$ cat config.mk
export PLATFORM = asap7
export DESIGN_NAME = fsm_traffic_ctrl
export DESIGN_NICKNAME = d
export VERILOG_FILES = /design/src/rtl/fsm_traffic_ctrl.sv
export SDC_FILE = /design/constraint.sdc
export NUM_CORES = 1
export LEC_CHECK = 0
export ABC_AREA = 1
export BUFFER_PORTS_ARGS = -buffer_cell BUFx2_ASAP7_75t_R
export CAP_MARGIN = 20
export CORE_AREA = 1 1 5.1 5.3
export CORNER = TC
export DETAILED_ROUTE_END_ITERATION = 16
export DIE_AREA = 0 0 6.1 6.3
export PLACE_DENSITY = 0.44
export SLEW_MARGIN = 20
export SYNTH_ARGS = -nofsm -noshare
export SYNTH_HDL_FRONTEND = slang
export SYNTH_SLANG_ARGS = --single-unit
$ cat constraint.sdc
# times in ps, capacitances in fF
create_clock -name Clk -period 210 [get_ports Clk]
set_input_delay 42 -clock Clk [delete_from_list [all_inputs] [get_ports Clk]]
set_output_delay 42 -clock Clk [all_outputs]
set_load 10 [all_outputs]
$ cat src/rtl/fsm_traffic_ctrl.sv
// Highway / farm-road traffic light controller: four-phase Moore lamp FSM with
// a Mealy start-timer pulse issued on every phase change.
module fsm_traffic_ctrl (
  input  logic Clk,
  input  logic reset,
  input  logic TS,
  input  logic TL,
  input  logic C,
  output logic MR,
  output logic MY,
  output logic MG,
  output logic SR,
  output logic SY,
  output logic SG,
  output logic ST
);

  typedef enum logic [1:0] {
    HG = 2'b00,
    HY = 2'b01,
    FG = 2'b10,
    FY = 2'b11
  } state_e;

  state_e state_q, state_d;

  always_ff @(posedge Clk) begin
    if (!reset) state_q <= HG;
    else        state_q <= state_d;
  end

  always_comb begin
    state_d = state_q;
    ST      = 1'b0;
    MR      = 1'b0;
    MY      = 1'b0;
    MG      = 1'b0;
    SR      = 1'b0;
    SY      = 1'b0;
    SG      = 1'b0;
    unique case (state_q)
      HG: begin
        MG = 1'b1;
        SR = 1'b1;
        if (TL && C) begin
          state_d = HY;
          ST      = 1'b1;
        end
      end
      HY: begin
        MY = 1'b1;
        SR = 1'b1;
        if (TS) begin
          state_d = FG;
          ST      = 1'b1;
        end
      end
      FG: begin
        MR = 1'b1;
        SG = 1'b1;
        if (TL || !C) begin
          state_d = FY;
          ST      = 1'b1;
        end
      end
      FY: begin
        MR = 1'b1;
        SY = 1'b1;
        if (TS) begin
          state_d = HG;
          ST      = 1'b1;
        end
      end
      // Unreachable with a full 2-bit encoding, kept as a safe recovery path.
      default: begin
        MG      = 1'b1;
        SR      = 1'b1;
        state_d = HG;
      end
    endcase
    // The timer must not be kicked while the controller is held in reset.
    if (!reset) ST = 1'b0;
  end

endmodule

### Yosys cells after proc, flatten, opt, wreduce, memory -nomap -nowiden

Index checks and enable logic that the tools add are counted.

| word-level totals | value |
|---|---|
| flip-flop bits (word level) | 2 |
| logic and storage cells | 32 |

| cells by class | value |
|---|---|
| eq/ne operators | 7 |
| muxes and demuxes | 16 |
| reductions and logical operators | 8 |

Operator list:

| cell | count |
|---|---|
| $mux W1 | 10 |
| $mux W2 | 4 |
| $ne A2 B2 Y1 const B | 4 |
| $pmux W2 S4 | 1 |
| $reduce_or A2 Y1 | 3 |
| $eq A2 B2 Y1 const B | 2 |
| $reduce_and A4 Y1 | 1 |
| $pmux W1 S3 | 1 |
| $eq A2 B1 Y1 const B | 1 |
| $logic_not A2 Y1 | 1 |
| $logic_and A1 B1 Y1 | 1 |
| $logic_not A1 Y1 | 1 |
| $logic_or A1 B1 Y1 | 1 |

### Depth between registers and ports, before layout

Gate-level depths: netlist (run 1).

| logic depth | value |
|---|---|
| word-level depth | 5 |
| mapped depth | 4 |

### Worst setup path before layout (run 1)

OpenSTA, ideal clock, no wires.

| timing | value |
|---|---|
| path kind | register to output |
| start | reg state_q[1] |
| end | out MY |
| data arrival time | 212.6 ps |
| slack | -44.6 ps |
| cell stages (with the launch flop) | 4 |
| path through | DFFHQNx1 -> BUFx6f -> INVx2 -> NOR2x1 |

| between the ends | value |
|---|---|
| word-level cells in the longest chain between the ends | 2 |

RTL lines:

| what | line | RTL |
|---|---|---|
| from (decl) | 25 | `state_e state_q, state_d;` |
| from (signal assigned) | 29 | `else state_q <= state_d;` |
| $eq A2 B1 Y1 | 41 | `unique case (state_q)` |
| $mux W1 | 41 |  |
| to (decl) | 10 | `output logic MY,` |

Every way passes these cells.

### Worst setup path after layout (run 1)

| timing | value |
|---|---|
| start | reg state_q[1] |
| end | out SG |

| between the ends | value |
|---|---|
| word-level cells in the longest chain between the ends | 2 |

RTL lines:

| what | line | RTL |
|---|---|---|
| $eq A2 B2 Y1 | 41 |  |
| $mux W1 | 41 |  |
| to (decl) | 14 | `output logic SG,` |

Every way passes these cells.

==> results of run 1 <==
-- per-layer routing --
| layer | vias up | GRT usage | part of all wire |
|---|---|---|---|
| M1 | 97 | - | - |
| M2 | 99 | 0.0255 | 0.24 |
| M3 | 14 | 0.0456 | 0.51 |
| M4 | 7 | 0.0115 | 0.073 |
| M5 | 0 | 0.0326 | 0.15 |
| M6 | 0 | 0 | 0 |
| M7 | - | 0 | 0 |
-- cell type report --
class / count / area [um^2] / share of cell area
flip-flops and latches: 2 / 0.612 / 0.119
inverters: 3 / 0.190 / 0.0367
repair buffers: 16 / 1.56 / 0.302
multi-input cells: 14 / 1.63 / 0.316
clock buffers: 4 / 0.292 / 0.0565
well taps: 30 / 0.875 / 0.169
-- cells by family (layout without fill, tap and decap cells) --
kind of cell / Yosys count / in the layout / synth area share
DFF: 2 / 2 / 0.240
buffers and inverters: 4 / 23 / 0.138
AOI/OAI and AO/OA: 4 / 4 / 0.192
and+or+nand+nor: 10 / 10 / 0.431
-- placed cells by master, fill, tap and decap left out, drive strengths merged --
master,netlist,routed
OAI21,2,2
NOR2,5,5
AOI21,2,2
BUF,1,20
DFFHQN,2,2
NAND2,2,2
INV,3,3
AND2,3,3
-- worst paths after layout --
kind                            from  cells after the start  slack [ps]                      end
max          state_q[1]$_SDFFE_PN0P_                      3         -12                       SG
min                            reset                      3          29  state_q[1]$_SDFFE_PN0P_
max reg2reg  state_q[0]$_SDFFE_PN0P_                      5          45  state_q[1]$_SDFFE_PN0P_
min reg2reg  state_q[0]$_SDFFE_PN0P_                      3          88  state_q[0]$_SDFFE_PN0P_
-- through the flow --
stage / cell area [um^2] / worst slack [ps]
2_1_floorplan: 2.57 / -27.1
3_3_place_gp: 4.36 / 11.1
3_5_place_dp: 4.36 / 10.6
4_1_cts: 5.03 / -14.0
5_1_grt: 5.16 / -17.7
6_report: 5.16 / -11.8
-- timing repair --
| item | CTS | global route |
|---|---|---|
| hold buffers | 0 | 0 |
| endpoints found under the setup margin | 6 | 5 |
| setup buffers | 1 | 1 |
| pin swaps | 0 | 3 |
| resized for setup | 13 | 2 |
| cloned | 0 | 0 |
-- report_power, final --
group	leakage (uW)	switching (uW)	internal, uW
Combinational	0.00444	18.8	12.5
Clock	0.000273	6.93	18.9
Sequential	0.000554	1.81	13.0
Total	0.00527	27.5	44.4
-- worst max-delay path, delay by kind of cell (launching register included) --
family	cells	cell delay (ps)
buffers and inverters	2	59
flip-flops	1	73
AND/OR/NAND/NOR	1	14
==> metrics.md, run 1 <==
| Metric | Value |
|---|---|
| Outcome | finished with violations |
| Failing checks | setup timing |
| Number of synthesized register bits | 2 |
| Io pins | 12 |
| Synthesized Nets | 25 |
| Total GRT Usage | 0.0233 |
| Largest net degree at the start of global routing | 7 |
| Number of global-route vias before repair | 262 |
| Final period utilization | 1.06 |
| # port buffers | 11 |
| Tmin final | 222 ps |
| Root Driver | BUFx2 |
| Clock transition at path regs | 7 ps |
| Top cells by area, synth | DFFHQNx1 (24%), NOR2x1 (14%), AOI21x1 (9.6%) |
| Area leader, netlist | DFFHQNx1 |
| WL/cell | 0.797 um |
| Starting Density | 0.148 |
| Yosys warns | 1 |
| Final ANT Viol Nets | 0 |
| M2 Routed Length | 13 um |
| Share of the synthesized area in the top cell type | 0.240 |
| Sequential area share after synthesis | 0.240 |
| Diodes inserted | 0 |
| H-tree Lvls | 1 |
| Fraction of layout cells with a size suffix above 1 | 0.795 |
| Max Slew Vio Count | 0 |
| Area of the die | 38.4 um^2 |
| Fin cells | 69 |
| HPWL Detailed | 49.9 um |
| Biggest regs | state_q (2) |
| Commonest cells in the netlist | NOR2x1 (4), AND2x2 (2), AOI21x1 (2), DFFHQNx1 (2), OAI21x1 (2) |
| Global-route wire length before repair | 102 um |
| CP Data Required Time | 168 ps |
| Worst slew margin | 0.843 |
| Clk Latency, worst-skew pair | 33 ps |
| Reg with most FFs | state_q |
| Tightest Pin Transition | 50.2 ps |
| Worst hold path type | input pin to flop |
| Leak | 0.00527 uW |
| PwrDens | 13,900 mW/mm^2 |
| Total gr overflow | 0 |
| CTS sink cnt | 2 |
| Most frequent cell after synthesis | NOR2x1 |
| DRC Markers | 0 |
| CP cell instances | BUFx3 > NOR2x1 > BUFx4f |
| Worst EP arrival | 180 ps |
| Initial DRC count | 0 |
| Die width | 6.10 um |
| Worst setup SP type | flop |
| WL final | 55 um |
| DRT Pass-1 Iters | 1 |
| Pwr Total | 71.9 uW |
| Inst Count DP | 63 |
| Worst Path Max Fanout | 6 |
| GP Congestion | 0.457 |
| Post-route setup slack | -11.8 ps |
| Mean Syn Cell Area | 0.122 um^2 |
| Worst VDD drop | 3.17 mV |
| RSZ-0062 raised after global routing | yes |
| Hold WS | 28.6 ps |
| CTS max path bufs | 2 |
| Largest register FFs | 2 |
| Fill cell count | 91 |
| Utilization after layout | 0.315 |
| Layout Nets | 45 |
| Critical Path Sink Type | output pin |
| Fmax | 4.51 GHz |
| Wire length on M4 | 4 um |
| Total of max-cap violations | 0 |
| Largest stage delay, worst path | 73 ps |
| CTS tree | built |
| Main flop type after synthesis | DFFHQNx1 |
| Async S/R FF share, synth | 0 |
| Final setup violation count | 4 |
| Site row count | 15 |
| Setup Skew | 2.08 ps |
| Via total after detailed routing | 217 |
| Inserted Clock Buffers | 3 |
| M3 routed WL | 28 um |
| Slowest cell on crit path | DFFHQNx2 |
| WS Path Type | flop to output pin |
| Drt via density | 3.14 |
| Die H | 6.30 um |
| Netlist cell types | 13 |
| Final hold violation count | 0 |
| Post-Synthesis Cells | 20 |
| Setup_tns | -30.9 ps |
| Synthesized area | 2.44 um^2 |
| Core area | 16.4 um^2 |
| P&R area growth vs syn | 112% |
Note: power is estimated with default switching activity, not from simulation.
==> run 2, diff against run 1 <==
--- a/config.mk
+++ b/config.mk
@@ -10,6 +10,7 @@
 export CAP_MARGIN = 20
 export CORE_AREA = 1 1 5.1 5.3
 export CORNER = TC
+export CTS_BUF_LIST = BUFx8_ASAP7_75t_R
 export DETAILED_ROUTE_END_ITERATION = 16
 export DIE_AREA = 0 0 6.1 6.3
 export PLACE_DENSITY = 0.44
==> run 2 against run 1 <==
Against the previous run:
- the flow still finishes with violations (setup timing)
- critical path depth did not move
- hold slack got worse by 7.8 ps
- die area did not move
- global-route usage barely moved
- core utilization rose by 2.2 points
- clock skew fell by 1.4 ps
- flip-flop and latch count did not move
- sequential share of layout area fell by 0.78 points
- non-clock buffer count did not move
- combinational power rose by 3%
- maximum frequency fell by 3.6%
- sequential power barely moved
- critical path type unchanged
- largest power group is now clock
==> metrics.md, run 2 (synthesized netlist as in run 1, its figures left out) <==
| Metric | Value |
|---|---|
| Hold WS | 20.7 ps (was 28.6 ps) |
| Global-route wire length before repair | 100 um (was 102 um) |
| Inserted Clock Buffers | 3 (unchanged) |
| Number of global-route vias before repair | 264 (was 262) |
| Root Driver | BUFx8 (was BUFx2) |
| Reg with most FFs | state_q (unchanged) |
| # port buffers | 11 (unchanged) |
| CTS tree | built (unchanged) |
| Final setup violation count | 5 (was 4) |
| CP cell instances | BUFx3 > NOR2x1 > BUFx4f (unchanged) |
| H-tree Lvls | 1 (unchanged) |
| DRT Pass-1 Iters | 1 (unchanged) |
| Critical path's top delay family | flip-flops (unchanged) |
| Critical Path Sink Type | output pin (unchanged) |
| Worst Reg2Reg Path Length in Cells | 5 (unchanged) |
| Clock transition at path regs | 8 ps (was 7 ps) |
| Path length in cells of the critical path | 3 (unchanged) |
| Fraction of layout cells with a size suffix above 1 | 0.769 (was 0.795) |
| Utilization after layout | 0.337 (was 0.315) |
| Worst slew margin | 0.843 (about the same) |
| DP Area | 4.36 um^2 (unchanged) |
| Max Slew Vio Count | 0 (unchanged) |
| RSZ-0062 raised after global routing | yes (unchanged) |
| Setup Skew | 0.706 ps (was 2.08 ps) |
| Setup_tns | -60.5 ps (was -30.9 ps) |
| Final ANT Viol Nets | 0 (unchanged) |
| Area of the die | 38.4 um^2 (unchanged) |
| Fmax | 4.35 GHz (was 4.51 GHz) |
| Outcome | finished with violations (unchanged) |
| Final period utilization | 1.10 (was 1.06) |
| PwrDens | 18,900 mW/mm^2 (was 13,900 mW/mm^2) |
| Die width | 6.10 um (unchanged) |
| Fill cell count | 88 (was 91) |
| Total gr overflow | 0 (unchanged) |
| Diodes inserted | 0 (unchanged) |
| Total GRT Usage | 0.0231 (was 0.0233) |
| Total of max-cap violations | 0 (unchanged) |
| Largest net degree at the start of global routing | 7 (unchanged) |
| Leak | 0.00599 uW (was 0.00527 uW) |
| Worst setup SP type | flop (unchanged) |
| Clk Latency, worst-skew pair | 40 ps (was 33 ps) |
| Biggest regs | state_q (2) (unchanged) |
| Core area | 16.4 um^2 (unchanged) |
| Starting Density | 0.148 (unchanged) |
| Drt via density | 3.30 (was 3.14) |
| Site row count | 15 (unchanged) |
| WL/cell | 0.826 um (was 0.797 um) |
| Tightest Pin Transition | 50.2 ps (about the same) |
| Post-route setup slack | -20.0 ps (was -11.8 ps) |
| Layout Nets | 45 (unchanged) |
| WS Path Type | flop to output pin (unchanged) |
| CP Data Required Time | 168 ps (about the same) |
| RR Startpoint | state_q[0]$_SDFFE_PN0P_ (unchanged) |
| Largest stage delay, worst path | 73 ps (about the same) |
| Most frequent cells in the layout | BUFx2 (5), BUFx6f (5), BUFx3 (5) (was BUFx2 (9), BUFx3 (6), NOR2x2 (3), BUFx6f (3)) |
| HPWL Detailed | 49.9 um (unchanged) |
| Fin area | 5.53 um^2 (was 5.16 um^2) |
| CTS sink cnt | 2 (unchanged) |
| Largest register FFs | 2 (unchanged) |
| Io pins | 12 (unchanged) |
| CP startpoint | state_q[1]$_SDFFE_PN0P_ (unchanged) |
| Buf+Inv Stages, Crit Path | 2 (unchanged) |
| Final hold violation count | 0 (unchanged) |
| Via total after detailed routing | 228 (was 217) |
| DRC Markers | 0 (unchanged) |
| P&R area growth vs syn | 127% (was 112%) |
| WL final | 57 um (was 55 um) |
| Tmin final | 230 ps (was 222 ps) |
| Slowest cell on crit path | DFFHQNx2 (unchanged) |
| Worst setup path endpoint | SG (unchanged) |
| Worst EP arrival | 188 ps (was 180 ps) |
| Worst hold path type | input pin to flop (unchanged) |
| Worst VDD drop | 4.42 mV (was 3.17 mV) |
| GP Congestion | 0.457 (unchanged) |
| Worst reg2reg path endpoint | state_q[1]$_SDFFE_PN0P_ (unchanged) |
| CTS max path bufs | 2 (unchanged) |
| Worst Path Max Fanout | 6 (unchanged) |
| Die H | 6.30 um (unchanged) |
| Initial DRC count | 0 (unchanged) |
| R2R Setup Slk | 46 ps (was 45 ps) |
| Failing checks | setup timing (unchanged) |
==> run 2: cell count changes in the layout (fill, tap and decap cells not counted) <==
cell / before / now
BUFx4f: 2 / 1
BUFx3: 6 / 5
BUFx2: 9 / 5
INVx1: 1 / 2
BUFx8: 0 / 3
BUFx6f: 3 / 5
==> run 2: layout make-up <==
type	instances	area, um^2	area share
timing repair buffer	16	1.65	0.298
multi-input combinational	14	1.63	0.296
inverter	3	0.190	0.0343
clock inverter	1	0.0437	0.00792
clock buffer	3	0.525	0.0950
tap	30	0.875	0.158
sequential	2	0.612	0.111
==> run 2: worst min path at each step <==
| stage | to | slack (ps) | startpoint | cells past startpoint |
|---|---|---|---|---|
| finish | state_q[1]$_SDFFE_PN0P_ | 21 | reset | 3 |
| global route | state_q[1]$_SDFFE_PN0P_ | 22 | reset | 3 |
| CTS | state_q[1]$_SDFFE_PN0P_ | 21 | reset | 3 |
| detailed placement | state_q[1]$_SDFFE_PN0P_ | 63 | reset | 3 |
| global placement | state_q[1]$_SDFFE_PN0P_ | 62 | reset | 3 |
| floorplan | state_q[1]$_SDFFE_PN0P_ | 42 | reset | 2 |
==> run 2: what timing repair did <==
item | in CTS | in global routing
setup buffers | 1 | 1
pin swaps | 0 | 3
hold buffers | 0 | 0
gates resized for setup | 16 | 2
endpoints found under the setup margin | 6 | 6
==> run 2: report_power, final <==
| part | leakage (uW) | switching (uW) | internal [uW] | total [uW] |
|---|---|---|---|---|
| combinational | 0.00470 | 18.9 | 13.4 | 32.3 |
| clock | 0.000742 | 8.70 | 48.7 | 57.4 |
| sequential | 0.000554 | 1.82 | 13.0 | 14.8 |
==> run 2: worst min-delay path: stages <==
cell,delay (ps)
BUFx2,17
OAI21x1,8
NOR2x2,7
==> run 2: stage by stage <==
stage	power (uW)	cells	setup WS, ps
finish	105	69	-20.0
global route	107	69	-23.9
CTS	104	68	-21.9
detailed placement	42.2	63	10.6
global placement	42.0	63	11.1
floorplan	35.8	20	-27.1
==> run 2: layer usage <==
layer	routed length [um]	up-vias	track usage
M3	28	15	0.0456
M5	9	0	0.0326
M2	14	107	0.0245
M7	0	-	0
M6	0	0	0
M1	-	97	-
M4	5	9	0.0115
==> run 3, diff against run 2 <==
--- a/config.mk
+++ b/config.mk
@@ -13,6 +13,7 @@
 export CTS_BUF_LIST = BUFx8_ASAP7_75t_R
 export DETAILED_ROUTE_END_ITERATION = 16
 export DIE_AREA = 0 0 6.1 6.3
+export MAX_ROUTING_LAYER = M5
 export PLACE_DENSITY = 0.44
 export SLEW_MARGIN = 20
 export SYNTH_ARGS = -nofsm -noshare
==> run 3 against run 2 <==
Against the previous run:
- the run still ends with setup timing unresolved
- core utilization grew 1.2 points
- flip-flop and latch count is the same
- final area rose by 3.7%
- clock skew grew 0.059 ps
- cell count is the same
- global-route usage up 0.27 points
- register-to-register slack lost 2 ps
==> metrics.md, run 3 (synthesized netlist as in run 1, its figures left out) <==
| Metric | Value |
|---|---|
| WS Path Type | flop to output pin (unchanged) |
| Failing checks | setup timing (unchanged) |
| CP cell instances | NOR2x2 > OAI21x1 > AOI21x1 > BUFx6f (was BUFx3 > NOR2x1 > BUFx4f) |
| Die width | 6.10 um (unchanged) |
| Post-route setup slack | -18.5 ps (was -20.0 ps) |
| Io pins | 12 (unchanged) |
| Clk Latency, worst-skew pair | 40 ps (about the same) |
| Diodes inserted | 0 (unchanged) |
| Via total after detailed routing | 231 (was 228) |
| WL final | 50 um (was 57 um) |
| Number of global-route vias before repair | 252 (was 264) |
| Final period utilization | 1.09 (was 1.10) |
| WL/cell | 0.725 um (was 0.826 um) |
| Total GRT Usage | 0.0258 (was 0.0231) |
| # port buffers | 11 (unchanged) |
| Area of the die | 38.4 um^2 (unchanged) |
| Utilization after layout | 0.349 (was 0.337) |
| Worst slew margin | 0.842 (was 0.843) |
| Critical path's top delay family | flip-flops (unchanged) |
| Worst setup SP type | flop (unchanged) |
| Total of max-cap violations | 0 (unchanged) |
| DRT Pass-1 Iters | 1 (unchanged) |
| Hold Path Stages | 3 (unchanged) |
| PwrDens | 18,500 mW/mm^2 (was 18,900 mW/mm^2) |
| Final hold violation count | 0 (unchanged) |
| Hold WS | 20.5 ps (was 20.7 ps) |
| CTS max path bufs | 2 (unchanged) |
| Largest stage delay, worst path | 74 ps (was 73 ps) |
| Tightest Pin Transition | 50.7 ps (was 50.2 ps) |
| Initial DRC count | 0 (unchanged) |
| Area of the multi-input gates | 1.75 um^2 (was 1.63 um^2) |
| R2R Setup Slk | 44 ps (was 46 ps) |
| Slowest cell on crit path | DFFHQNx2 (unchanged) |
| Max Slew Vio Count | 0 (unchanged) |
| Total gr overflow | 0 (unchanged) |
| Final setup violation count | 5 (unchanged) |
| Global-route wire length before repair | 91 um (was 100 um) |
| Most frequent cells in the layout | BUFx6f (7), NOR2x2 (5), BUFx2 (5) (was BUFx2 (5), BUFx6f (5), BUFx3 (5)) |
| Worst Path Max Fanout | 5 (was 6) |
| Critical Path Sink Type | output pin (unchanged) |
| Fraction of layout cells with a size suffix above 1 | 0.821 (was 0.769) |
| Worst Reg2Reg Path Length in Cells | 5 (unchanged) |
| H-tree Lvls | 1 (unchanged) |
| Leak | 0.00640 uW (was 0.00599 uW) |
| Biggest regs | state_q (2) (unchanged) |
| CP Data Required Time | 168 ps (about the same) |
| Clock transition at path regs | 8 ps (about the same) |
| Final ANT Viol Nets | 0 (unchanged) |
| P&R area growth vs syn | 135% (was 127%) |
| GP Congestion | 0.468 (was 0.457) |
| Fmax | 4.38 GHz (was 4.35 GHz) |
| Drt via density | 3.35 (was 3.30) |
| Site row count | 15 (unchanged) |
| Largest register FFs | 2 (unchanged) |
| Buf+Inv Stages, Crit Path | 1 (was 2) |
| Hold path start | reset (unchanged) |
| Setup Skew | 0.765 ps (was 0.706 ps) |
| CTS sink cnt | 2 (unchanged) |
| RR Startpoint | state_q[0]$_SDFFE_PN0P_ (unchanged) |
| Inserted Clock Buffers | 3 (unchanged) |
| Largest net degree at the start of global routing | 6 (was 7) |
| CP startpoint | state_q[1]$_SDFFE_PN0P_ (unchanged) |
| Starting Density | 0.148 (unchanged) |
| Worst Hold Endpoint | state_q[1]$_SDFFE_PN0P_ (unchanged) |
| Fill cell count | 88 (unchanged) |
| RSZ-0062 raised after global routing | yes (unchanged) |
| Layout Nets | 45 (unchanged) |
| Worst EP arrival | 186 ps (was 188 ps) |
| Worst hold path type | input pin to flop (unchanged) |
| Worst VDD drop | 3.64 mV (was 4.42 mV) |
| Commonest non-fill, non-tap cell in the layout | BUFx6f |
| Sequential Area | 0.612 um^2 (unchanged) |
| HPWL Detailed | 47.3 um (was 49.9 um) |
| Worst reg2reg path endpoint | state_q[1]$_SDFFE_PN0P_ (unchanged) |
| Outcome | finished with violations (unchanged) |
| Tmin final | 228 ps (was 230 ps) |
| Reg with most FFs | state_q (unchanged) |
| Root Driver | BUFx8 (unchanged) |
| CTS tree | built (unchanged) |
| DRC Markers | 0 (unchanged) |
| Core area | 16.4 um^2 (unchanged) |
| Die H | 6.30 um (unchanged) |
| Pwr Total | 106 uW (was 105 uW) |
[run 3: cell count changes in the layout (fill, tap and decap cells not counted)]
| cell | before | now |
|---|---|---|
| NOR2x2 | 3 | 5 |
| NOR2x1 | 2 | 0 |
| BUFx3 | 5 | 4 |
| BUFx6f | 5 | 7 |
| BUFx4f | 1 | 0 |
[run 3: power breakdown]
part	switching [uW]	leakage, uW	internal (uW)	total, uW
clock network	8.72	0.000742	48.7	57.5
logic	19.6	0.00511	14.1	33.7
registers	1.85	0.000554	13.0	14.8
[run 3: timing repair]
| item | CTS | global route |
|---|---|---|
| gates resized for setup | 20 | 3 |
| hold buffers | 0 | 0 |
| pin swaps | 3 | 5 |
| setup endpoints to repair | 6 | 6 |
| hold endpoints to repair | 0 | 0 |
| setup buffers | 2 | 0 |
[run 3: cell type report]
cell class                      count  share of cell area
Timing Repair Buffer               16               0.303
Clock inverter                      1             0.00763
Tap cell                           30               0.153
Clock buffer                        3              0.0916
Multi-Input combinational cell     14               0.305
Inverter                            3              0.0331
Sequential cell                     2               0.107
[run 3: routing by layer]
layer,vias to the layer above,track usage,wire length (um)
M7,-,-,0
M6,0,-,0
M5,0,0.0196,5
M4,7,0.0115,5
M3,14,0.0407,26
M2,113,0.0255,12
M1,97,-,-
[run 3: worst max-delay path by stage]
stage               to  slack, ps  cells past startpoint
floorplan           ST        -27                      4
global placement    SG         14                      3
detailed placement  SG         14                      3
CTS                 ST        -19                      4
global route        ST        -23                      4
finish              ST        -18                      4
[run 3: worst register-to-register path: stages (launching register included)]
cell and delay (ps):
DFFHQNx2 71, INVx4 20, NAND2x2 12, BUFx3 22, AND2x4 20, NOR2x2 9
[run 3: metrics by stage]
step | worst slack (ps) | instances | area [um^2] | TNS, ps
finish | -18.5 | 69 | 5.73 | -50.7
global route | -22.7 | 69 | 5.73 | -66.3
CTS | -19.1 | 69 | 5.63 | -54.7
detailed placement | 14.0 | 63 | 4.36 | 0
global placement | 14.1 | 63 | 4.36 | 0
floorplan | -27.1 | 20 | 2.57 | -47.2
